This run uses the ASAP7 PDK with modified .lib files. The gates' delay, capacitance and power values were changed, so the results differ from those of the original ASAP7. The other PDK files (.lef, .gds, wire RC) are unchanged.

<file path="src/rtl/calc_pi_mc.sv">
// Monte-Carlo pi estimator: two 32-bit LFSRs feed a 3-stage square/compare
// pipeline whose hit ratio over 2^LOG2_SAMPLES samples is published as Q6.23.
module calc_pi_mc #(
  parameter int unsigned LOG2_SAMPLES = 18,
  parameter logic [31:0] X_SEED       = 32'hACE12468,
  parameter logic [31:0] Y_SEED       = 32'h1357BDF9
) (
  input  logic        clk,
  input  logic        rst,
  output logic [28:0] pi_out
);

  localparam int unsigned CW    = LOG2_SAMPLES + 1;
  localparam int unsigned SHIFT = 25 - LOG2_SAMPLES;

  // Sixteen Fibonacci steps of x^32+x^22+x^2+x+1, flattened into one clock.
  function automatic logic [31:0] lfsr_adv16(input logic [31:0] s);
    logic [31:0] r;
    r = s;
    for (int i = 0; i < 16; i++) begin
      r = {r[30:0], r[31] ^ r[21] ^ r[1] ^ r[0]};
    end
    return r;
  endfunction

  logic [31:0]             x_lfsr_q, x_lfsr_d, y_lfsr_q, y_lfsr_d;
  logic [15:0]             x_q, x_d, y_q, y_d;
  logic                    v1_q, v1_d, v2_q, v2_d, v3_q, v3_d;
  logic [31:0]             xx_q, xx_d, yy_q, yy_d;
  logic                    hit_q, hit_d;
  logic [32:0]             sum;
  logic [CW-1:0]           hit_cnt_q, hit_cnt_d, hit_sum;
  logic [LOG2_SAMPLES-1:0] smp_cnt_q, smp_cnt_d;
  logic [28:0]             pi_q, pi_d;

  // NOTE: every signal gets a default at the top of the always_comb so no
  // path leaves it unassigned; otherwise synthesis infers a latch.
  always_comb begin
    x_lfsr_d  = lfsr_adv16(x_lfsr_q);
    y_lfsr_d  = lfsr_adv16(y_lfsr_q);
    x_d       = x_lfsr_d[15:0];
    y_d       = y_lfsr_d[15:0];
    v1_d      = 1'b1;
    xx_d      = {16'd0, x_q} * {16'd0, x_q};
    yy_d      = {16'd0, y_q} * {16'd0, y_q};
    v2_d      = v1_q;
    sum       = {1'b0, xx_q} + {1'b0, yy_q};
    hit_d     = ~sum[32];
    v3_d      = v2_q;
    hit_sum   = hit_cnt_q + CW'(hit_q);
    hit_cnt_d = hit_cnt_q;
    smp_cnt_d = smp_cnt_q;
    pi_d      = pi_q;
    if (v3_q) begin
      if (&smp_cnt_q) begin
        // Scaling by 4*2^23/N is a pure left shift because N is a power of two.
        pi_d      = 29'(hit_sum) << SHIFT;
        hit_cnt_d = '0;
        smp_cnt_d = '0;
      end else begin
        hit_cnt_d = hit_sum;
        smp_cnt_d = smp_cnt_q + 1'b1;
      end
    end
  end

  // NOTE: state is updated with non-blocking assignments so every flop
  // samples the pre-edge value of its neighbours, matching the hardware.
  always_ff @(posedge clk or negedge rst) begin
    if (!rst) begin
      x_lfsr_q  <= X_SEED;
      y_lfsr_q  <= Y_SEED;
      x_q       <= '0;
      y_q       <= '0;
      v1_q      <= 1'b0;
      xx_q      <= '0;
      yy_q      <= '0;
      v2_q      <= 1'b0;
      hit_q     <= 1'b0;
      v3_q      <= 1'b0;
      hit_cnt_q <= '0;
      smp_cnt_q <= '0;
      pi_q      <= '0;
    end else begin
      x_lfsr_q  <= x_lfsr_d;
      y_lfsr_q  <= y_lfsr_d;
      x_q       <= x_d;
      y_q       <= y_d;
      v1_q      <= v1_d;
      xx_q      <= xx_d;
      yy_q      <= yy_d;
      v2_q      <= v2_d;
      hit_q     <= hit_d;
      v3_q      <= v3_d;
      hit_cnt_q <= hit_cnt_d;
      smp_cnt_q <= smp_cnt_d;
      pi_q      <= pi_d;
    end
  end

  assign pi_out = pi_q;

endmodule

</file>
<file path="config.mk">
export PLATFORM = asap7
export DESIGN_NAME = calc_pi_mc
export DESIGN_NICKNAME = d
export VERILOG_FILES = /design/src/rtl/calc_pi_mc.sv
export SDC_FILE = /design/constraint.sdc
export NUM_CORES = 1
export LEC_CHECK = 0
export ABC_CLOCK_PERIOD_IN_PS = 870
export BUFFER_PORTS_ARGS = -buffer_cell BUFx2_ASAP7_75t_R
export CAP_MARGIN = 20
export CORE_MARGIN = 1.2
export CORE_UTILIZATION = 58
export CORNER = TC
export CTS_CLUSTER_DIAMETER = 5
export DETAILED_ROUTE_END_ITERATION = 12
export GPL_ROUTABILITY_DRIVEN = 0
export GPL_TIMING_DRIVEN = 0
export PLACE_DENSITY = 0.79
export SYNTH_ARGS = -nofsm -noshare
export SYNTH_HDL_FRONTEND = slang
export SYNTH_SLANG_ARGS = --single-unit
export TC_NLDM_LIB_FILES = /design/modified/asap7sc7p5t_AO_RVT_TT_nldm_211120.lib /design/modified/asap7sc7p5t_INVBUF_RVT_TT_nldm_220122.lib /design/modified/asap7sc7p5t_OA_RVT_TT_nldm_211120.lib /design/modified/asap7sc7p5t_SIMPLE_RVT_TT_nldm_211120.lib /design/modified/asap7sc7p5t_SEQ_RVT_TT_nldm_220123.lib
</file>
<file path="constraint.sdc">
# times in ps, capacitances in fF
create_clock -name clk -period 870 [get_ports clk]
set_input_delay 174 -clock clk [delete_from_list [all_inputs] [get_ports clk]]
set_output_delay 174 -clock clk [all_outputs]
set_load 1 [all_outputs]
</file>
<file path="asap7_excerpts/config.mk">
# From asap7/config.mk (excerpt)
# A value set with ?= is a default, which the design's own settings replace.
export DONT_USE_CELLS          = *x1p*_ASAP7* *xp*_ASAP7*
export DONT_USE_CELLS          += SDF* ICG*
export IO_PLACER_H             ?= M4
export IO_PLACER_V             ?= M5
export MIN_ROUTING_LAYER       ?= M2
export MIN_CLK_ROUTING_LAYER   ?= M4
export MAX_ROUTING_LAYER       ?= M7
</file>
<file path="asap7_excerpts/tech.lef">
# From asap7/lef/asap7_tech_1x_201209.lef (excerpt)
LAYER M2
  TYPE ROUTING ;
  DIRECTION HORIZONTAL ;
  WIDTH 0.018 ;
  PITCH 0.045 0.036 ;
END M2
LAYER M3
  TYPE ROUTING ;
  DIRECTION VERTICAL ;
  PITCH 0.036 ;
  WIDTH 0.018 ;
END M3
LAYER M4
  TYPE ROUTING ;
  DIRECTION HORIZONTAL ;
  PITCH 0.048 ;
  WIDTH 0.024 ;
END M4
LAYER M5
  TYPE ROUTING ;
  DIRECTION VERTICAL ;
  PITCH 0.048 ;
  WIDTH 0.024 ;
END M5
LAYER M6
  TYPE ROUTING ;
  DIRECTION HORIZONTAL ;
  PITCH 0.064 ;
  WIDTH 0.032 ;
END M6
LAYER M7
  TYPE ROUTING ;
  DIRECTION VERTICAL ;
  PITCH 0.064 ;
  WIDTH 0.032 ;
  TYPE ROUTING ;
  DIRECTION VERTICAL ;
END M7
# From asap7/lef/asap7sc7p5t_28_R_1x_220121a.lef (excerpt)
SITE asap7sc7p5t
  CLASS CORE ;
  SIZE 0.054 BY 0.270 ;
END asap7sc7p5t
</file>
<file path="asap7_excerpts/setRC.tcl">
# From asap7/setRC.tcl (excerpt)
# Resistance in kohm and capacitance in fF, per um of wire. Final timing uses extracted values instead.
set_layer_rc -layer M2 -resistance 4.62311E-02 -capacitance 1.84542E-01
set_layer_rc -layer M3 -resistance 3.63251E-02 -capacitance 1.53955E-01
set_layer_rc -layer M4 -resistance 2.03083E-02 -capacitance 1.89434E-01
set_layer_rc -layer M5 -resistance 1.93005E-02 -capacitance 1.71593E-01
set_layer_rc -layer M6 -resistance 1.18619E-02 -capacitance 1.76146E-01
set_layer_rc -layer M7 -resistance 1.25311E-02 -capacitance 1.47030E-01
set_wire_rc -signal -resistance 3.23151E-02 -capacitance 1.73323E-01
set_wire_rc -clock -resistance 5.13971E-02 -capacitance 1.44549E-01
</file>
<file path="asap7_excerpts/modified/cells.lib">
/* Modified .lib (not the original ASAP7 values) */
/* Excerpt of the modified library that the flow read. Cells: for some kinds of gate, the type with
   the most instances after synthesis of the first run. It also covers part of the worst setup path
   after layout of the first run. Some of that path's arcs have their delay table, with only the
   index points near the path's slews and loads. Where several tables fit an arc's edges, the
   slowest sets its delay; tables that set no delay on this path are left out. The other tables are
   samples, cut to their first index points. All files have the units and conditions of the first.
   Other cells, attributes and tables are omitted. */
/* /design/modified/asap7sc7p5t_AO_RVT_TT_nldm_211120.lib (modified) */
library (asap7sc7p5t_AO_RVT_TT_nldm_211120) {
  delay_model : table_lookup;
  capacitive_load_unit (1,ff);
  leakage_power_unit : "1pW";
  time_unit : "1ps";
  voltage_unit : "1V";
  nom_voltage : 0.7;
  lu_table_template (delay_template_7x7_x1) {
    variable_1 : input_net_transition;
    variable_2 : total_output_net_capacitance;
  }
  cell (AO21x1_ASAP7_75t_R) {
    area : 0.08748;
    leakage_power () {
      value : 158.946;
    }
    pin (Y) {
      direction : output;
      function : "(A1 * A2) + (B)";
      max_capacitance : 46.08;
    }
    pin (A1) {
      direction : input;
      capacitance : 0.428139;
    }
    pin (A2) {
      direction : input;
      capacitance : 0.438915;
    }
    pin (B) {
      direction : input;
      capacitance : 0.439467;
    }
  }
  cell (AO221x1_ASAP7_75t_R) {
    area : 0.1458;
    pin (Y) {
      direction : output;
      function : "(A1 * A2) + (B1 * B2) + (C)";
      max_capacitance : 46.08;
      timing () {
        related_pin : "A2";
        timing_sense : positive_unate;
        timing_type : combinational;
        when : "(A1 * B1 * !B2 * !C)";
        cell_fall (delay_template_7x7_x1) {
          index_1 ("5, 10, 20");
          index_2 ("0.72, 1.44");
          values ( \
            "27.9651, 31.3553", \
            "29.1958, 32.6099", \
            "31.312, 34.7307" \
          );
        }
      }
    }
    pin (A1) {
      direction : input;
      capacitance : 0.363371;
    }
    pin (A2) {
      direction : input;
      capacitance : 0.336957;
    }
    pin (B1) {
      direction : input;
      capacitance : 0.398734;
    }
    pin (B2) {
      direction : input;
      capacitance : 0.373415;
    }
    pin (C) {
      direction : input;
      capacitance : 0.370877;
    }
  }
}
/* /design/modified/asap7sc7p5t_INVBUF_RVT_TT_nldm_220122.lib (modified) */
library (asap7sc7p5t_INVBUF_RVT_TT_nldm_211120) {
  lu_table_template (delay_template_7x7_x1) {
    variable_1 : input_net_transition;
    variable_2 : total_output_net_capacitance;
  }
  cell (BUFx2_ASAP7_75t_R) {
    area : 0.0729;
    leakage_power () {
      value : 103.684;
    }
    pin (Y) {
      direction : output;
      function : "A";
      max_capacitance : 92.16;
    }
    pin (A) {
      direction : input;
      capacitance : 0.406052;
    }
  }
  cell (BUFx3_ASAP7_75t_R) {
    area : 0.08748;
    pin (Y) {
      direction : output;
      function : "A";
      max_capacitance : 92.16;
      timing () {
        related_pin : "A";
        timing_sense : positive_unate;
        timing_type : combinational;
        cell_fall (delay_template_7x7_x1) {
          index_1 ("10, 20, 40");
          index_2 ("1.44, 2.88");
          values ( \
            "18.8829, 21.1834", \
            "22.6832, 24.9635", \
            "29.0755, 31.4743" \
          );
        }
      }
    }
    pin (A) {
      direction : input;
      capacitance : 0.478488;
    }
  }
  cell (INVx1_ASAP7_75t_R) {
    area : 0.04374;
    leakage_power () {
      value : 59.8558;
    }
    pin (Y) {
      direction : output;
      function : "!A";
      max_capacitance : 46.08;
    }
    pin (A) {
      direction : input;
      capacitance : 0.508341;
    }
  }
  cell (INVx3_ASAP7_75t_R) {
    area : 0.0729;
    pin (Y) {
      direction : output;
      function : "!A";
      max_capacitance : 92.16;
      timing () {
        related_pin : "A";
        timing_sense : negative_unate;
        timing_type : combinational;
        cell_rise (delay_template_7x7_x1) {
          index_1 ("10, 20");
          index_2 ("1.44, 2.88, 5.76");
          values ( \
            "8.36887, 10.8218, 15.1954", \
            "11.1109, 14.379, 19.4836" \
          );
        }
      }
    }
    pin (A) {
      direction : input;
      capacitance : 1.44883;
    }
  }
}
/* /design/modified/asap7sc7p5t_OA_RVT_TT_nldm_211120.lib (modified) */
library (asap7sc7p5t_OA_RVT_TT_nldm_211120) {
  lu_table_template (delay_template_7x7_x1) {
    variable_1 : input_net_transition;
    variable_2 : total_output_net_capacitance;
  }
  cell (OA21x2_ASAP7_75t_R) {
    area : 0.10206;
    leakage_power () {
      value : 131.588;
    }
    pin (Y) {
      direction : output;
      function : "(A1 * B) + (A2 * B)";
      max_capacitance : 92.16;
      timing () {
        related_pin : "A1";
        timing_sense : positive_unate;
        timing_type : combinational;
        cell_rise (delay_template_7x7_x1) {
          index_1 ("5, 10, 20");
          index_2 ("1.44, 2.88");
          values ( \
            "22.5073, 26.4426", \
            "24.1302, 28.0628", \
            "27.6625, 31.5354" \
          );
        }
      }
    }
    pin (A1) {
      direction : input;
      capacitance : 0.427107;
    }
    pin (A2) {
      direction : input;
      capacitance : 0.450366;
    }
    pin (B) {
      direction : input;
      capacitance : 0.440944;
    }
  }
}
/* /design/modified/asap7sc7p5t_SIMPLE_RVT_TT_nldm_211120.lib (modified) */
library (asap7sc7p5t_SIMPLE_RVT_TT_nldm_211120) {
  lu_table_template (delay_template_7x7_x1) {
    variable_1 : input_net_transition;
    variable_2 : total_output_net_capacitance;
  }
  power_lut_template (power_template_7x7_x1) {
    variable_1 : input_transition_time;
    variable_2 : total_output_net_capacitance;
  }
  cell (AND2x2_ASAP7_75t_R) {
    area : 0.08748;
    leakage_power () {
      value : 208.203;
    }
    pin (Y) {
      direction : output;
      function : "(A * B)";
      max_capacitance : 92.16;
      timing () {
        related_pin : "A";
        timing_sense : positive_unate;
        timing_type : combinational;
        cell_rise (delay_template_7x7_x1) {
          index_1 ("5, 10");
          index_2 ("1.44, 2.88");
          values ( \
            "24.1346, 28.585", \
            "25.639, 30.076" \
          );
        }
      }
    }
    pin (A) {
      direction : input;
      capacitance : 0.396327;
    }
    pin (B) {
      direction : input;
      capacitance : 0.431584;
    }
  }
  cell (FAx1_ASAP7_75t_R) {
    area : 0.20412;
    leakage_power () {
      value : 176.117;
    }
    pin (CON) {
      direction : output;
      function : "(!A * !B) + (!A * !CI) + (!B * !CI)";
      max_capacitance : 46.08;
      internal_power () {
        related_pin : "CI";
        when : "(!A * B)";
        rise_power (power_template_7x7_x1) {
          index_1 ("5, 10, 20");
          index_2 ("0.72, 1.44");
          values ( \
            "0.204339, 0.205133", \
            "0.202894, 0.203592", \
            "0.198483, 0.200602" \
          );
        }
      }
    }
    pin (SN) {
      direction : output;
      function : "(A * B * !CI) + (A * !B * CI) + (!A * B * CI) + (!A * !B * !CI)";
      max_capacitance : 46.08;
    }
    pin (A) {
      direction : input;
      capacitance : 1.53465;
    }
    pin (B) {
      direction : input;
      capacitance : 1.67724;
    }
    pin (CI) {
      direction : input;
      capacitance : 1.25535;
    }
  }
  cell (MAJx2_ASAP7_75t_R) {
    area : 0.13122;
    pin (Y) {
      direction : output;
      function : "(A * B) + (A * C) + (B * C)";
      max_capacitance : 92.16;
      timing () {
        related_pin : "C";
        timing_sense : positive_unate;
        timing_type : combinational;
        when : "(!A * B)";
        cell_fall (delay_template_7x7_x1) {
          index_1 ("5, 10, 20, 40, 80");
          index_2 ("1.44, 2.88");
          values ( \
            "25.7475, 29.1213", \
            "27.291, 30.6689", \
            "30.0258, 33.4046", \
            "34.9807, 38.3487", \
            "42.409, 45.9331" \
          );
        }
      }
    }
    pin (A) {
      direction : input;
      capacitance : 0.501999;
    }
    pin (B) {
      direction : input;
      capacitance : 0.947276;
    }
    pin (C) {
      direction : input;
      capacitance : 0.805568;
    }
  }
  cell (NAND2x1_ASAP7_75t_R) {
    area : 0.08748;
    leakage_power () {
      value : 93.0602;
    }
    pin (Y) {
      direction : output;
      function : "(!A) + (!B)";
      max_capacitance : 46.08;
      timing () {
        related_pin : "A";
        timing_sense : negative_unate;
        timing_type : combinational;
        cell_rise (delay_template_7x7_x1) {
          index_1 ("5, 10, 20");
          index_2 ("0.72, 1.44, 2.88");
          values ( \
            "16.6034, 21.3461, 30.5965", \
            "19.348, 24.2464, 33.4659", \
            "25.2011, 30.0072, 39.341" \
          );
        }
      }
    }
    pin (A) {
      direction : input;
      capacitance : 0.980281;
    }
    pin (B) {
      direction : input;
      capacitance : 0.980428;
    }
  }
  cell (NOR2x1_ASAP7_75t_R) {
    area : 0.08748;
    leakage_power () {
      value : 87.8072;
    }
    pin (Y) {
      direction : output;
      function : "(!A * !B)";
      max_capacitance : 46.08;
    }
    pin (A) {
      direction : input;
      capacitance : 0.941278;
    }
    pin (B) {
      direction : input;
      capacitance : 0.956149;
    }
  }
  cell (NOR2x2_ASAP7_75t_R) {
    area : 0.1458;
    pin (Y) {
      direction : output;
      function : "(!A * !B)";
      max_capacitance : 92.16;
      timing () {
        related_pin : "B";
        timing_sense : negative_unate;
        timing_type : combinational;
        cell_rise (delay_template_7x7_x1) {
          index_1 ("5, 10");
          index_2 ("1.44, 2.88, 5.76, 11.52");
          values ( \
            "11.4339, 15.4135, 23.3062, 38.7331", \
            "13.5506, 17.6366, 25.55, 41.0052" \
          );
        }
      }
    }
    pin (A) {
      direction : input;
      capacitance : 1.81494;
    }
    pin (B) {
      direction : input;
      capacitance : 1.92778;
    }
  }
  cell (OR2x2_ASAP7_75t_R) {
    area : 0.08748;
    leakage_power () {
      value : 112.639;
    }
    pin (Y) {
      direction : output;
      function : "(A) + (B)";
      max_capacitance : 92.16;
    }
    pin (A) {
      direction : input;
      capacitance : 0.425642;
    }
    pin (B) {
      direction : input;
      capacitance : 0.437442;
    }
  }
  cell (OR3x1_ASAP7_75t_R) {
    area : 0.08748;
    pin (Y) {
      direction : output;
      function : "(A) + (B) + (C)";
      max_capacitance : 46.08;
      timing () {
        related_pin : "A";
        timing_sense : positive_unate;
        timing_type : combinational;
        cell_fall (delay_template_7x7_x1) {
          index_1 ("20, 40");
          index_2 ("1.44, 2.88");
          values ( \
            "47.5373, 55.9941", \
            "55.4786, 64.0267" \
          );
        }
      }
    }
    pin (A) {
      direction : input;
      capacitance : 0.496868;
    }
    pin (B) {
      direction : input;
      capacitance : 0.464572;
    }
    pin (C) {
      direction : input;
      capacitance : 0.464812;
    }
  }
  cell (TIEHIx1_ASAP7_75t_R) {
    area : 0.04374;
    leakage_power () {
      value : 0.824223;
    }
    pin (H) {
      direction : output;
      function : "1";
    }
  }
  cell (XNOR2x2_ASAP7_75t_R) {
    area : 0.16038;
    leakage_power () {
      value : 373.728;
    }
    pin (Y) {
      direction : output;
      function : "(A * B) + (!A * !B)";
      max_capacitance : 92.16;
      timing () {
        related_pin : "B";
        timing_sense : negative_unate;
        timing_type : combinational;
        when : "!A";
        cell_rise (delay_template_7x7_x1) {
          index_1 ("5, 10");
          index_2 ("1.44, 2.88");
          values ( \
            "34.6871, 38.7492", \
            "36.577, 40.6119" \
          );
        }
      }
      internal_power () {
        related_pin : "B";
        when : "!A";
        rise_power (power_template_7x7_x1) {
          index_1 ("5, 10");
          index_2 ("1.44, 2.88");
          values ( \
            "0.416237, 0.4229", \
            "0.412872, 0.419258" \
          );
        }
      }
    }
    pin (A) {
      direction : input;
      capacitance : 0.787851;
    }
    pin (B) {
      direction : input;
      capacitance : 0.761682;
    }
  }
}
/* /design/modified/asap7sc7p5t_SEQ_RVT_TT_nldm_220123.lib (modified) */
library (asap7sc7p5t_SEQ_RVT_TT_nldm_220123) {
  lu_table_template (delay_template_7x7) {
    variable_1 : input_net_transition;
    variable_2 : total_output_net_capacitance;
  }
  power_lut_template (passive_power_template_7x1) {
    variable_1 : input_transition_time;
  }
  cell (DFFASRHQNx1_ASAP7_75t_R) {
    area : 0.37908;
    leakage_power () {
      value : 222.187;
    }
    pin (QN) {
      direction : output;
      function : "IQN";
      max_capacitance : 46.08;
      timing () {
        related_pin : "CLK";
        timing_sense : non_unate;
        timing_type : rising_edge;
        cell_fall (delay_template_7x7) {
          index_1 ("5, 10, 20, 40");
          index_2 ("0.72, 1.44, 2.88");
          values ( \
            "76.905, 85.4555, 98.8077", \
            "79.4209, 87.9911, 101.35", \
            "84.3562, 92.9288, 106.29", \
            "92.6735, 101.256, 114.622" \
          );
        }
      }
    }
    pin (CLK) {
      direction : input;
      capacitance : 0.356432;
      internal_power () {
        when : "(!D * !RESETN * !SETN * !QN)";
        rise_power (passive_power_template_7x1) {
          index_1 ("5, 10, 20");
          values ( \
            "0.216281, 0.213927, 0.209975" \
          );
        }
      }
    }
    pin (D) {
      direction : input;
      capacitance : 0.432493;
    }
    pin (RESETN) {
      direction : input;
      capacitance : 0.569638;
    }
    pin (SETN) {
      direction : input;
      capacitance : 0.831176;
    }
    ff (IQN,IQNN) {
      clear : "!SETN";
      clocked_on : "CLK";
      next_state : "!D";
      preset : "!RESETN";
    }
  }
}
</file>
Results with the modified .lib:
== The excerpt's cells in the synthesized netlist of the first run ==
{| class="wikitable"
|+ Cells by type
! cell !! count !! total area (sq um)
|-
| INVx1 || 435 || 19.027
|-
| XNOR2x2 || 298 || 47.793
|-
| NOR2x1 || 236 || 20.645
|-
| FAx1 || 233 || 47.560
|-
| DFFASRHQNx1 || 201 || 76.195
|-
| BUFx2 || 142 || 10.352
|-
| MAJx2 || 133 || 17.452
|-
| OR2x2 || 99 || 8.661
|-
| AO21x1 || 95 || 8.311
|-
| OA21x2 || 72 || 7.348
|-
| AND2x2 || 72 || 6.299
|-
| OR3x1 || 50 || 4.374
|-
| NAND2x1 || 45 || 3.937
|-
| AO221x1 || 6 || 0.875
|-
| TIEHIx1 || 1 || 0.044
|-
| types not in the excerpt (27) || 331 || 46.350
|-
| all cells || 2449 || 325.221
|}

== Cell delays on the worst setup path of the routed design of the first run ==
Extracted parasitics: loads include the wires, and delays are computed at the effective capacitance, not at the whole load.

* Path type: register to register
* Clock arrival at the launching flip-flop: 96.7 ps

{| class="wikitable"
|+ Arcs
! cell !! arc !! edge in and out !! wire delay to the input (ps) !! input transition (ps) !! output load (fF) !! cell delay (ps) !! output arrival (ps)
|-
| DFFASRHQNx1 || CLK -> QN || rise -> fall || 0.0 || 11.9 || 1.46 || 89.1 || 185.8
|-
| BUFx6f || A -> Y || fall -> fall || 0.0 || 40.6 || 6.23 || 30.3 || 216.2
|-
| BUFx6f || A -> Y || fall -> fall || 0.5 || 14.2 || 2.91 || 19.7 || 236.4
|-
| NOR2x2 || B -> Y || fall -> rise || 0.4 || 8.4 || 2.88 || 16.8 || 253.6
|-
| XNOR2x2 || A -> Y || rise -> fall || 0.4 || 25.2 || 0.88 || 47.1 || 301.1
|-
| XNOR2x2 || A -> Y || fall -> fall || 0.1 || 12.2 || 1.85 || 36.6 || 337.8
|-
| FAx1 || B -> CON || fall -> rise || 0.2 || 16.6 || 1.55 || 29.3 || 367.2
|-
| FAx1 || CON -> SN || rise -> fall || 0.0 || 44.3 || 1.18 || 21.0 || 388.2
|-
| OR3x1 || A -> Y || fall -> fall || 0.1 || 37.8 || 1.82 || 56.8 || 445.2
|-
| BUFx3 || A -> Y || fall -> fall || 0.1 || 28.9 || 2.19 || 26.6 || 471.9
|-
| INVx3 || A -> Y || fall -> rise || 0.2 || 10.7 || 1.84 || 9.2 || 481.4
|-
| XNOR2x2 || A -> Y || rise -> fall || 0.1 || 9.9 || 0.88 || 41.8 || 523.3
|-
| (+4 left out) || -- || -- || -- || -- || -- || -- || --
|-
| FAx1 || A -> CON || rise -> fall || 0.1 || 33.4 || 1.68 || 26.0 || 669.3
|-
| MAJx2 || C -> Y || fall -> fall || 0.2 || 33.9 || 1.12 || 32.7 || 702.1
|-
| MAJx2 || B -> Y || fall -> fall || 0.1 || 10.9 || 1.50 || 28.9 || 731.1
|-
| MAJx2 || C -> Y || fall -> fall || 0.1 || 12.3 || 0.58 || 25.9 || 757.1
|-
| MAJx2 || A -> Y || fall -> fall || 0.0 || 9.5 || 1.74 || 26.4 || 783.5
|-
| MAJx2 || C -> Y || fall -> fall || 0.2 || 12.7 || 0.51 || 25.8 || 809.5
|-
| AO21x1 || A2 -> Y || fall -> fall || 0.0 || 8.6 || 1.84 || 23.1 || 832.6
|-
| OR2x2 || A -> Y || fall -> fall || 0.2 || 16.8 || 0.69 || 35.2 || 868.0
|-
| AO221x1 || A2 -> Y || fall -> fall || 0.1 || 12.2 || 1.32 || 32.5 || 900.6
|-
| MAJx2 || A -> Y || fall -> fall || 0.1 || 15.6 || 0.91 || 26.4 || 927.1
|-
| MAJx2 || C -> Y || fall -> fall || 0.1 || 9.8 || 0.73 || 25.6 || 952.7
|-
| XNOR2x2 || B -> Y || fall -> rise || 0.0 || 9.9 || 0.56 || 34.1 || 986.8
|}

* Data arrival time: 986.9 ps
* Required time: 932.7 ps
* Setup slack: -54.2 ps

Results with the modified .lib:
==> flow_summary_export.csv, run 1 <==
group,metric,value,unit
outcome,outcome,"finished with violations",
outcome,failed_checks,"negative setup slack",
sta,rsz0062_at_grt,"yes",
pwr,pwr-share-comb,6.6,%
final_layout,final_common_cell,"INVx1",
sta,final.min_clock_period,924,ps
global_route,grt_pass1_wl,9880,microns
synthesis,synth_area_leader_cell,"DFFASRHQNx1",
sta,worst_pin_slew,130,ps
route,drt_iter0_markers,391,
global_route,grt-ovfl-total,0,
clock_tree,cts_buffers,30,
floorplanning,die_y,26.1,microns
clock_tree,htreeDepth,1,
sta,setup_violations,24,
synthesis,async_flop_share,100,%
synthesis,synth-seq-area-share,23.4,%
floorplanning,initial_core_util,58.7,%
synthesis,syn_area_per_cell,0.133,sq um
hold_path,min_path_type,"flop to flop",
setup_path,cp_num_cells,25,
pwr,power.switching,157,uW
place,dpl.hpwl,4670,microns
setup_path,path_class,"flop to flop",
floorplanning,coreArea,554,sq um
final_layout,final_nets,3203,
pwr,peakVddDrop,1.27,mV
route,route.detailed.drc,0,
route,drt_first_pass_iters,4,
final_layout,diodes,0,
clock_tree,tritoncts,"built",
pwr,p_leak,0.450,uW
sta,final_max_slew_viol_count,0,
synthesis,yosysWarningCount,1,
setup_path,endpoint_kind,"flop",
final_layout,layout_common_cells,"INVx1, XNOR2x2, BUFx3, FAx1, TIEHIx1",
synthesis,ys.flop_type,"DFFASRHQNx1",
final_layout,drive_above_1_share,46.8,%
sta,fmax,1080,MHz
run,cap_violations,0,
pwr,clockPowerShare,67.1,%
setup_path,cp_common_cell,"MAJx2",
sta,min_period_over_period,106,%
setup_path,rr_endpoint,"yy_q[18]",
place,placed_area,346,sq um
pwr,power,544,uW
synthesis,syn_inst,2449,
final_layout,area.growth.synth_to_final,19.9,%
pwr,netSwitchingFraction,28.9,%
final_layout,layout.cells.non_filler,3166,
setup_path,critPathLaunch,"y_q[1]",
setup_path,slowest_delay,89,ps
route,totalWireLength,6170,microns
setup_path,r2r-start,"y_q[1]",
synthesis,synth_area_leaders,"DFFASRHQNx1, XNOR2x2, FAx1, XOR2x2, NOR2x1",
sta,worst_slack,-54.2,ps
pwr,p_int,386,uW
setup_path,worstSetupEndpoint,"yy_q[18]",
final_layout,stdcell_area,390,sq um
clock_tree,cts_buffer_depth,3,
sta,final_hold_viol_count,0,
clock_tree,path_clk_slew,12,ps
setup_path,timing.reg2reg.setup_slack,-54,ps
synthesis,yosysTopAreaCellShare,23.4,%
floorplanning,fp.dieArea,680,sq um
route,post_drt_wl_per_cell,1.95,microns
floorplanning,floorplan.rows,87,
route,viasPerCell,6.83,
synthesis,synth.cell_area,325,sq um
setup_path,reg2reg_depth,25,
route,dr_total_vias,21600,
sta,holdWs,62.2,ps
floorplanning,io_pins,31,
setup_path,cp-start-kind,"flop",
setup_path,crit_arrival,987,ps
clock_tree,clk-insertion-delay-late,97,ps
global_route,grtUsageTotal,10.9,%
sta,skew,10.8,ps
synthesis,yosys_register_bits,201,
setup_path,cp_slowest_cell,"DFFASRHQNx1",
setup_path,critPathMaxFanout,5,
pwr,seq_power_share,26.3,%
setup_path,crit_required,933,ps
sta,max_slew_margin,59.3,%
final_layout,n_fill_cell,2398,
global_route,grt_start_max_net_pins,69,
setup_path,path_buf_inv,5,
clock_tree,cts_sinks,201,
global_route,grt_pass1_vias,20700,
floorplanning,fp.dieW,26.1,microns
setup_path,cpLargestDelayFamily,"adder cells",
place,dp.cells,2856,
route,antenna_left,0,
clock_tree,root_buffer,"BUFx8",
synthesis,synth_cell_types,42,
place,portBuffers,20,
pwr,power_density,1390,mW/mm^2
==> through the flow <==
stage	worst slack (ps)	util, %	TNS, ps
2_1_floorplan	-57.8	-	-316
3_3_place_gp	-126	62.2	-2266
3_5_place_dp	-131	62.4	-2546
4_1_cts	-48.6	68.5	-415
5_1_grt	-83.1	70.4	-1462
6_report	-54.2	70.4	-589
==> power groups by stage <==
| stage | sequential [uW] | combinational [uW] | clock [uW] |
|---|---|---|---|
| after floorplan | 144 | 27.6 | 0 |
| after global placement | 145 | 33.4 | 0 |
| after detailed placement | 145 | 35.3 | 0 |
| after CTS | 143 | 35.5 | 368 |
| after global routing | 144 | 38.3 | 379 |
| final | 143 | 36.0 | 365 |
==> how the worst min path moves through the flow <==
stage / from / endpoint / depth (start not counted)
6_report: v2_q / v3_q / 1
5_1_grt: v2_q / v3_q / 1
4_1_cts: v2_q / v3_q / 1
3_5_place_dp: x_lfsr_q[5] / x_lfsr_q[21] / 1
3_3_place_gp: x_lfsr_q[5] / x_lfsr_q[21] / 1
2_1_floorplan: v1_q / v2_q / 1
==> sequential cells by signal, indices dropped and copies added, names as in the netlist <==
register,flops
xx_q,30
yy_q,30
y_lfsr_q,28
x_lfsr_q,22
hit_cnt_q,19
pi_out,19
smp_cnt_q,18
y_q,16
x_q,15
hit_q,1
v1_q,1
v2_q,1
v3_q,1
==> layout make-up <==
type                            instances  area, sq um  share of cell area, %
Clock buffer                           36         10.6                   2.73
Timing Repair Buffer                  286         27.2                   6.97
Multi-Input combinational cell       1668          222                   57.0
Sequential cell                       201         76.2                   19.5
Clock inverter                         20         4.20                   1.08
Inverter                              435         19.2                   4.92
Tie cell                              212         9.27                   2.38
Tap cell                              174         5.07                   1.30
Buffer                                134         15.8                   4.06
==> Yosys cell counts (4+ instances only) <==
library cell and count:
DFFASRHQNx1 201, NAND2x1 45, XOR2x2 145, AOI211x1 5
MAJx2 133, INVx1 435, FAx1 233, OR2x2 99
AO32x1 9, AND4x1 6, NAND3x1 4, OA22x2 8
NOR3x1 4, AO211x2 4, OAI22x1 7, OR3x1 50
AND3x1 19, OR4x1 18, AO22x1 4, AO21x1 95
OA21x2 72, XNOR2x2 298, OAI21x1 44, AO221x1 6
NOR2x1 236, AOI21x1 13, BUFx2 142, OA211x2 20
AND2x2 72
==> repair_timing <==
action / 4_1_cts / 5_1_grt
pin swaps: 121 / 159
endpoints found under the setup margin: 39 / 31
setup buffers: 167 / 99
hold buffers: 0 / 0
hold endpoints to repair: 0 / 0
gates cloned: 0 / 1
gates resized for setup: 111 / 54
==> per-layer routing <==
metal / wire length (microns) / global-route usage, % / share of wire, %
M7: 0 / 0 / 0
M6: 0 / 0 / 0
M5: 121 / 1.55 / 2.0
M4: 618 / 1.92 / 10
M3: 3490 / 25.3 / 57
M2: 1930 / 23.8 / 31
==> kinds of logic after synthesis <==
group	share of synthesized area, %
buf+inv	9.08
fa+ha+maj	20.0
other cells	0.0269
flops	23.4
compound gates	10.2
xor+xnor	21.8
simple gates	15.4
Note: power is estimated with default switching activity, not from simulation.
==> inputs of run 2 (changes only) <==
--- a/config.mk
+++ b/config.mk
@@ -16,6 +16,7 @@
 export GPL_ROUTABILITY_DRIVEN = 0
 export GPL_TIMING_DRIVEN = 0
 export PLACE_DENSITY = 0.79
+export SETUP_SLACK_MARGIN = 20.0
 export SYNTH_ARGS = -nofsm -noshare
 export SYNTH_HDL_FRONTEND = slang
 export SYNTH_SLANG_ARGS = --single-unit
Results with the modified .lib:
==> flow_summary_export.csv, run 2 (synthesis results as in run 1) <==
group,metric,value,unit
final_layout,layout_common_cells,"INVx1, XNOR2x2, BUFx3, FAx1, TIEHIx1",
route,wirelength_m2,2010,microns
final_layout,drive_above_1_share,47.4,%
final_layout,final_common_cell,"INVx1",
sta,holdWs,63.4,ps
floorplanning,io_pins,31,
route,wl_m4,651,microns
route,dr_total_vias,22000,
clock_tree,hold_buffers,0,
setup_path,path_class,"flop to flop",
place,dp_slack,-138,ps
clock_tree,clk-insertion-delay-late,98,ps
global_route,grt_pass1_vias,21000,
final_layout,reg.largest.list,"xx_q x30, yy_q x30, y_lfsr_q x28",
setup_path,crit_required,940,ps
route,route.detailed.drc,0,
sta,worst_pin_slew,220,ps
floorplanning,fp.dieW,26.1,microns
route,drt_iter0_markers,401,
route,post_drt_wl_per_cell,2.02,microns
global_route,grt_start_max_net_pins,84,
place,portBuffers,20,
clock_tree,htreeDepth,1,
pwr,power,502,uW
setup_path,cp-start-kind,"flop",
outcome,failed_checks,"negative setup slack",
setup_path,endpoint_kind,"flop",
global_route,grt_pass1_wl,10200,microns
floorplanning,fp.dieArea,680,sq um
setup_path,timing.reg2reg.setup_slack,-69,ps
floorplanning,coreArea,554,sq um
global_route,grtUsageTotal,11.3,%
route,totalWireLength,6450,microns
route,drt_first_pass_iters,4,
sta,rsz0062_at_grt,"yes",
pwr,p_leak,0.454,uW
setup_path,crit_arrival,1009,ps
sta,final_hold_viol_count,0,
clock_tree,path_clk_slew,11,ps
route,viasPerCell,6.88,
final_layout,final_nets,3233,
final_layout,diodes,0,
sta,skew,11.5,ps
floorplanning,floorplan.rows,87,
clock_tree,tritoncts,"built",
sta,min_period_over_period,108,%
clock_tree,cts_buffer_depth,3,
pwr,peakVddDrop,1.24,mV
clock_tree,cts_buffers,29,
sta,fmax,1070,MHz
floorplanning,die_y,26.1,microns
setup_path,critPathMaxFanout,6,
sta,max_slew_margin,31.3,%
floorplanning,initial_core_util,58.7,%
final_layout,area.growth.synth_to_final,20.0,%
clock_tree,root_buffer,"BUFx8",
clock_tree,cts_sinks,201,
place,dpl.hpwl,4680,microns
sta,final.min_clock_period,939,ps
pwr,power_density,1290,mW/mm^2
run,cap_violations,0,
outcome,outcome,"finished with violations",
hold_path,min_path_type,"flop to flop",
sta,final_max_slew_viol_count,0,
route,dr_wl_m3,3650,microns
global_route,grt-ovfl-total,0,
sta,setup_violations,24,
sta,worst_slack,-68.6,ps
route,antenna_left,0,
## run 2: cell types whose count changed in the layout (fill, tap and decap cells not counted), sizes merged
cell and delta:
BUF +35, CKINVDC -8
## run 2: what timing repair did
| item | 4_1_cts | 5_1_grt |
|---|---|---|
| pin swaps | 200 | 153 |
| setup buffers | 213 | 71 |
| endpoints found under the setup margin | 40 | 34 |
| cloned | 2 | 0 |
| gates resized for setup | 123 | 50 |
## run 2: through the flow
step	TNS, ps	area (sq um)	util, %	std cells
3_5_place_dp	-2532	346	62.4	2855
6_report	-699	390	70.4	3193
4_1_cts	-373	382	68.9	3122
2_1_floorplan	-320	339	-	2659
3_3_place_gp	-2185	345	62.3	2853
5_1_grt	-1615	390	70.4	3193
## run 2: power breakdown
group	switching [uW]	leakage, uW	internal [uW]	total (uW)
sequential	8.08	0.0221	135	143
combinational	17.9	0.418	17.4	35.7
clock	111	0.0134	212	323
## run 2: layout make-up
| class | count | area (sq um) |
|---|---|---|
| Fill cell | 2433 | 164 |
| Tap cell | 174 | 5.07 |
| Timing Repair Buffer | 308 | 29.5 |
| Multi-Input combinational cell | 1668 | 223 |
| Sequential cell | 201 | 76.2 |
| Buffer | 143 | 16.7 |
| Inverter | 435 | 19.2 |
| Clock buffer | 40 | 10.2 |
| Tie cell | 212 | 9.27 |
| Clock inverter | 12 | 1.53 |
## run 2: final timing paths
kind                            startpoint            to  depth (start not counted)
worst max-delay path               y_q[13]      yy_q[28]                         26
worst min-delay path                  v2_q          v3_q                          1
worst max register to register     y_q[13]      yy_q[28]                         26
worst min register to register        v2_q          v3_q                          1
max in group asynchronous              rst  x_lfsr_q[23]                          3
min in group asynchronous              rst       y_q[13]                          1
## run 2: routing by layer
layer  track usage, %  part of all wire (%)
M2               24.8                    31
M3               26.0                    57
M4               1.88                    10
M5               1.66                   2.0
M6                  0                     0
M7                  0                     0
## run 2: worst max-delay path, cell delays in order, from the launching register on
cell         delay (ps)
DFFASRHQNx1         103
BUFx6f               32
BUFx12f              19
NOR2x2               14
XNOR2x2              47
XNOR2x2              41
FAx1                 40
INVx1                20
FAx1                 46
INVx1                21
FAx1                 44
INVx1                22
FAx1                 36
INVx1                21
FAx1                 45
BUFx3                26
XOR2x2               43
NAND2x1              15
OA22x2               31
MAJx2                27
MAJx2                25
OA21x2               26
OR3x1                42
AO21x1               23
OA211x2              37
OA22x2               29
XNOR2x2              34
==> inputs of run 3 (changes only) <==
--- a/config.mk
+++ b/config.mk
@@ -15,7 +15,7 @@
 export DETAILED_ROUTE_END_ITERATION = 12
 export GPL_ROUTABILITY_DRIVEN = 0
 export GPL_TIMING_DRIVEN = 0
-export PLACE_DENSITY = 0.79
+export PLACE_DENSITY_LB_ADDON = 0.25
 export SETUP_SLACK_MARGIN = 20.0
 export SYNTH_ARGS = -nofsm -noshare
 export SYNTH_HDL_FRONTEND = slang
Results with the modified .lib:
==> flow_summary_export.csv, run 3 (synthesis results as in run 1) <==
group,metric,value,unit
outcome,outcome,"finished with violations",
outcome,failed_checks,"negative setup slack",
global_route,grt_pass1_wl,9920,microns
sta,max_slew_margin,54.4,%
route,drt_iter0_markers,455,
route,dr_total_vias,21600,
hold_path,min_path_type,"flop to flop",
route,route.detailed.drc,0,
clock_tree,hold_buffers,0,
clock_tree,root_buffer,"BUFx8",
sta,fin_setup_tns,-529,ps
route,post_drt_wl_per_cell,1.92,microns
final_layout,layout_common_cells,"INVx1, XNOR2x2, BUFx3, FAx1, TIEHIx1",
setup_path,timing.reg2reg.setup_slack,-59,ps
sta,final.min_clock_period,929,ps
pwr,power_density,1300,mW/mm^2
clock_tree,path_clk_slew,12,ps
floorplanning,die_y,26.1,microns
floorplanning,initial_core_util,58.7,%
global_route,grt_start_max_net_pins,86,
setup_path,reg2reg_depth,26,
final_layout,diodes,0,
pwr,p_leak,0.453,uW
route,antenna_left,0,
sta,worst_pin_slew,146,ps
setup_path,cp-start-kind,"flop",
route,totalWireLength,6130,microns
clock_tree,cts_sinks,201,
run,cap_violations,0,
setup_path,r2r-start,"y_q[1]",
sta,fmax,1080,MHz
clock_tree,cts_buffers,28,
final_layout,reg.largest.list,"xx_q x30, yy_q x30, y_lfsr_q x28",
sta,final_hold_viol_count,0,
clock_tree,clk-insertion-delay-late,97,ps
sta,min_period_over_period,107,%
sta,worst_slack,-59.5,ps
clock_tree,cts_buffer_depth,3,
floorplanning,fp.dieArea,680,sq um
final_layout,final_common_cell,"INVx1",
sta,holdWs,62.9,ps
hold_path,min-delay-start,"x_lfsr_q[5]",
hold_path,min_path_cells,1,
global_route,grt_pass1_vias,20800,
setup_path,rr_endpoint,"yy_q[18]",
floorplanning,floorplan.rows,87,
sta,rsz0062_at_grt,"yes",
global_route,grtUsageTotal,10.9,%
sta,setup_violations,19,
global_route,grt-ovfl-total,0,
hold_path,min_to,"x_lfsr_q[21]",
setup_path,critPathMaxFanout,5,
floorplanning,fp.dieW,26.1,microns
setup_path,crit_required,934,ps
setup_path,path_class,"flop to flop",
final_layout,area.growth.synth_to_final,20.0,%
route,viasPerCell,6.78,
final_layout,drive_above_1_share,47.3,%
floorplanning,io_pins,31,
place,portBuffers,20,
route,drt_first_pass_iters,4,
place,dpl.hpwl,4660,microns
setup_path,crit_arrival,993,ps
setup_path,endpoint_kind,"flop",
sta,skew,11.8,ps
sta,final_max_slew_viol_count,0,
clock_tree,htreeDepth,1,
pwr,peakVddDrop,1.33,mV
clock_tree,tritoncts,"built",
floorplanning,coreArea,554,sq um
final_layout,final_nets,3225,
-- run 3: cell count changes in the layout (fill, tap and decap cells not counted), moves of 2 or more --
| cell | delta |
|---|---|
| INVx4 | +3 |
| INVx3 | +2 |
| BUFx6f | -6 |
| CKINVDCx8 | +2 |
| INVx5 | -3 |
| BUFx2 | -5 |
| BUFx4f | -3 |
| NOR2x2 | +3 |
| NOR2x1 | -3 |
| BUFx12f | +2 |
-- run 3: worst max path at each step --
| stage | from | slack [ps] | cells after the start | end |
|---|---|---|---|---|
| 2_1_floorplan | y_q[5] | -58 | 25 | yy_q[28] |
| 3_3_place_gp | y_q[13] | -133 | 25 | yy_q[28] |
| 3_5_place_dp | y_q[13] | -138 | 24 | yy_q[28] |
| 4_1_cts | y_q[5] | -54 | 26 | yy_q[28] |
| 5_1_grt | y_q[5] | -98 | 26 | yy_q[28] |
| 6_report | y_q[1] | -59 | 26 | yy_q[18] |
-- run 3: repair_timing --
action | 4_1_cts | 5_1_grt
setup endpoints to repair | 40 | 35
setup buffers | 201 | 78
pin swaps | 147 | 134
resized for setup | 115 | 39
-- run 3: cell type report --
class / instances / area (sq um)
Buffer: 143 / 17.2
Clock buffer: 33 / 9.56
Clock inverter: 19 / 2.89
Fill cell: 2588 / 164
Inverter: 435 / 19.2
Multi-Input combinational cell: 1668 / 223
Sequential cell: 201 / 76.2
Tap cell: 174 / 5.07
Tie cell: 212 / 9.27
Timing Repair Buffer: 301 / 28.1
-- run 3: where the power goes --
part	switching [uW]	internal (uW)	leakage, uW
logic	17.5	17.3	0.417
clock network	120	208	0.0142
registers	7.90	135	0.0221
-- run 3: layer usage --
metal / GRT usage (%) / vias to the layer above / wire [microns] / share of wire [%]
M1: - / 7872 / - / -
M2: 24.8 / 12500 / 2040 / 33
M3: 24.5 / 1188 / 3350 / 55
M4: 2.26 / 87 / 654 / 11
M5: 1.17 / 2 / 84 / 1.4
M6: 0 / 0 / 0 / 0
M7: 0 / - / 0 / 0
-- run 3: critical path, cell delays in order, from the launching register on --
cell and delay (ps):
DFFASRHQNx1 78, BUFx3 27, BUFx12f 19, BUFx4f 18, NOR2x2 15, XNOR2x2 45
XNOR2x2 36, FAx1 44, BUFx3 23, OR3x1 54, INVx2 17, XNOR2x2 45
XNOR2x2 35, FAx1 64, INVx1 25, FAx1 25, MAJx2 33, MAJx2 30
MAJx2 28, MAJx2 28, MAJx2 26, AO21x1 24, OR2x2 34, AO221x1 34
MAJx2 29, MAJx2 25, XNOR2x2 35
-- run 3: metrics by stage --
stage               total power [uW]  area, sq um  std cells  worst slack, ps  utilization, %
floorplan                        172          339       2659            -57.8               -
global placement                 178          345       2853             -133            62.3
detailed placement               180          346       2855             -138            62.4
CTS                              509          381       3108            -54.1            68.8
global route                     524          390       3186            -97.7            70.4
finish                           506          390       3186            -59.5            70.4
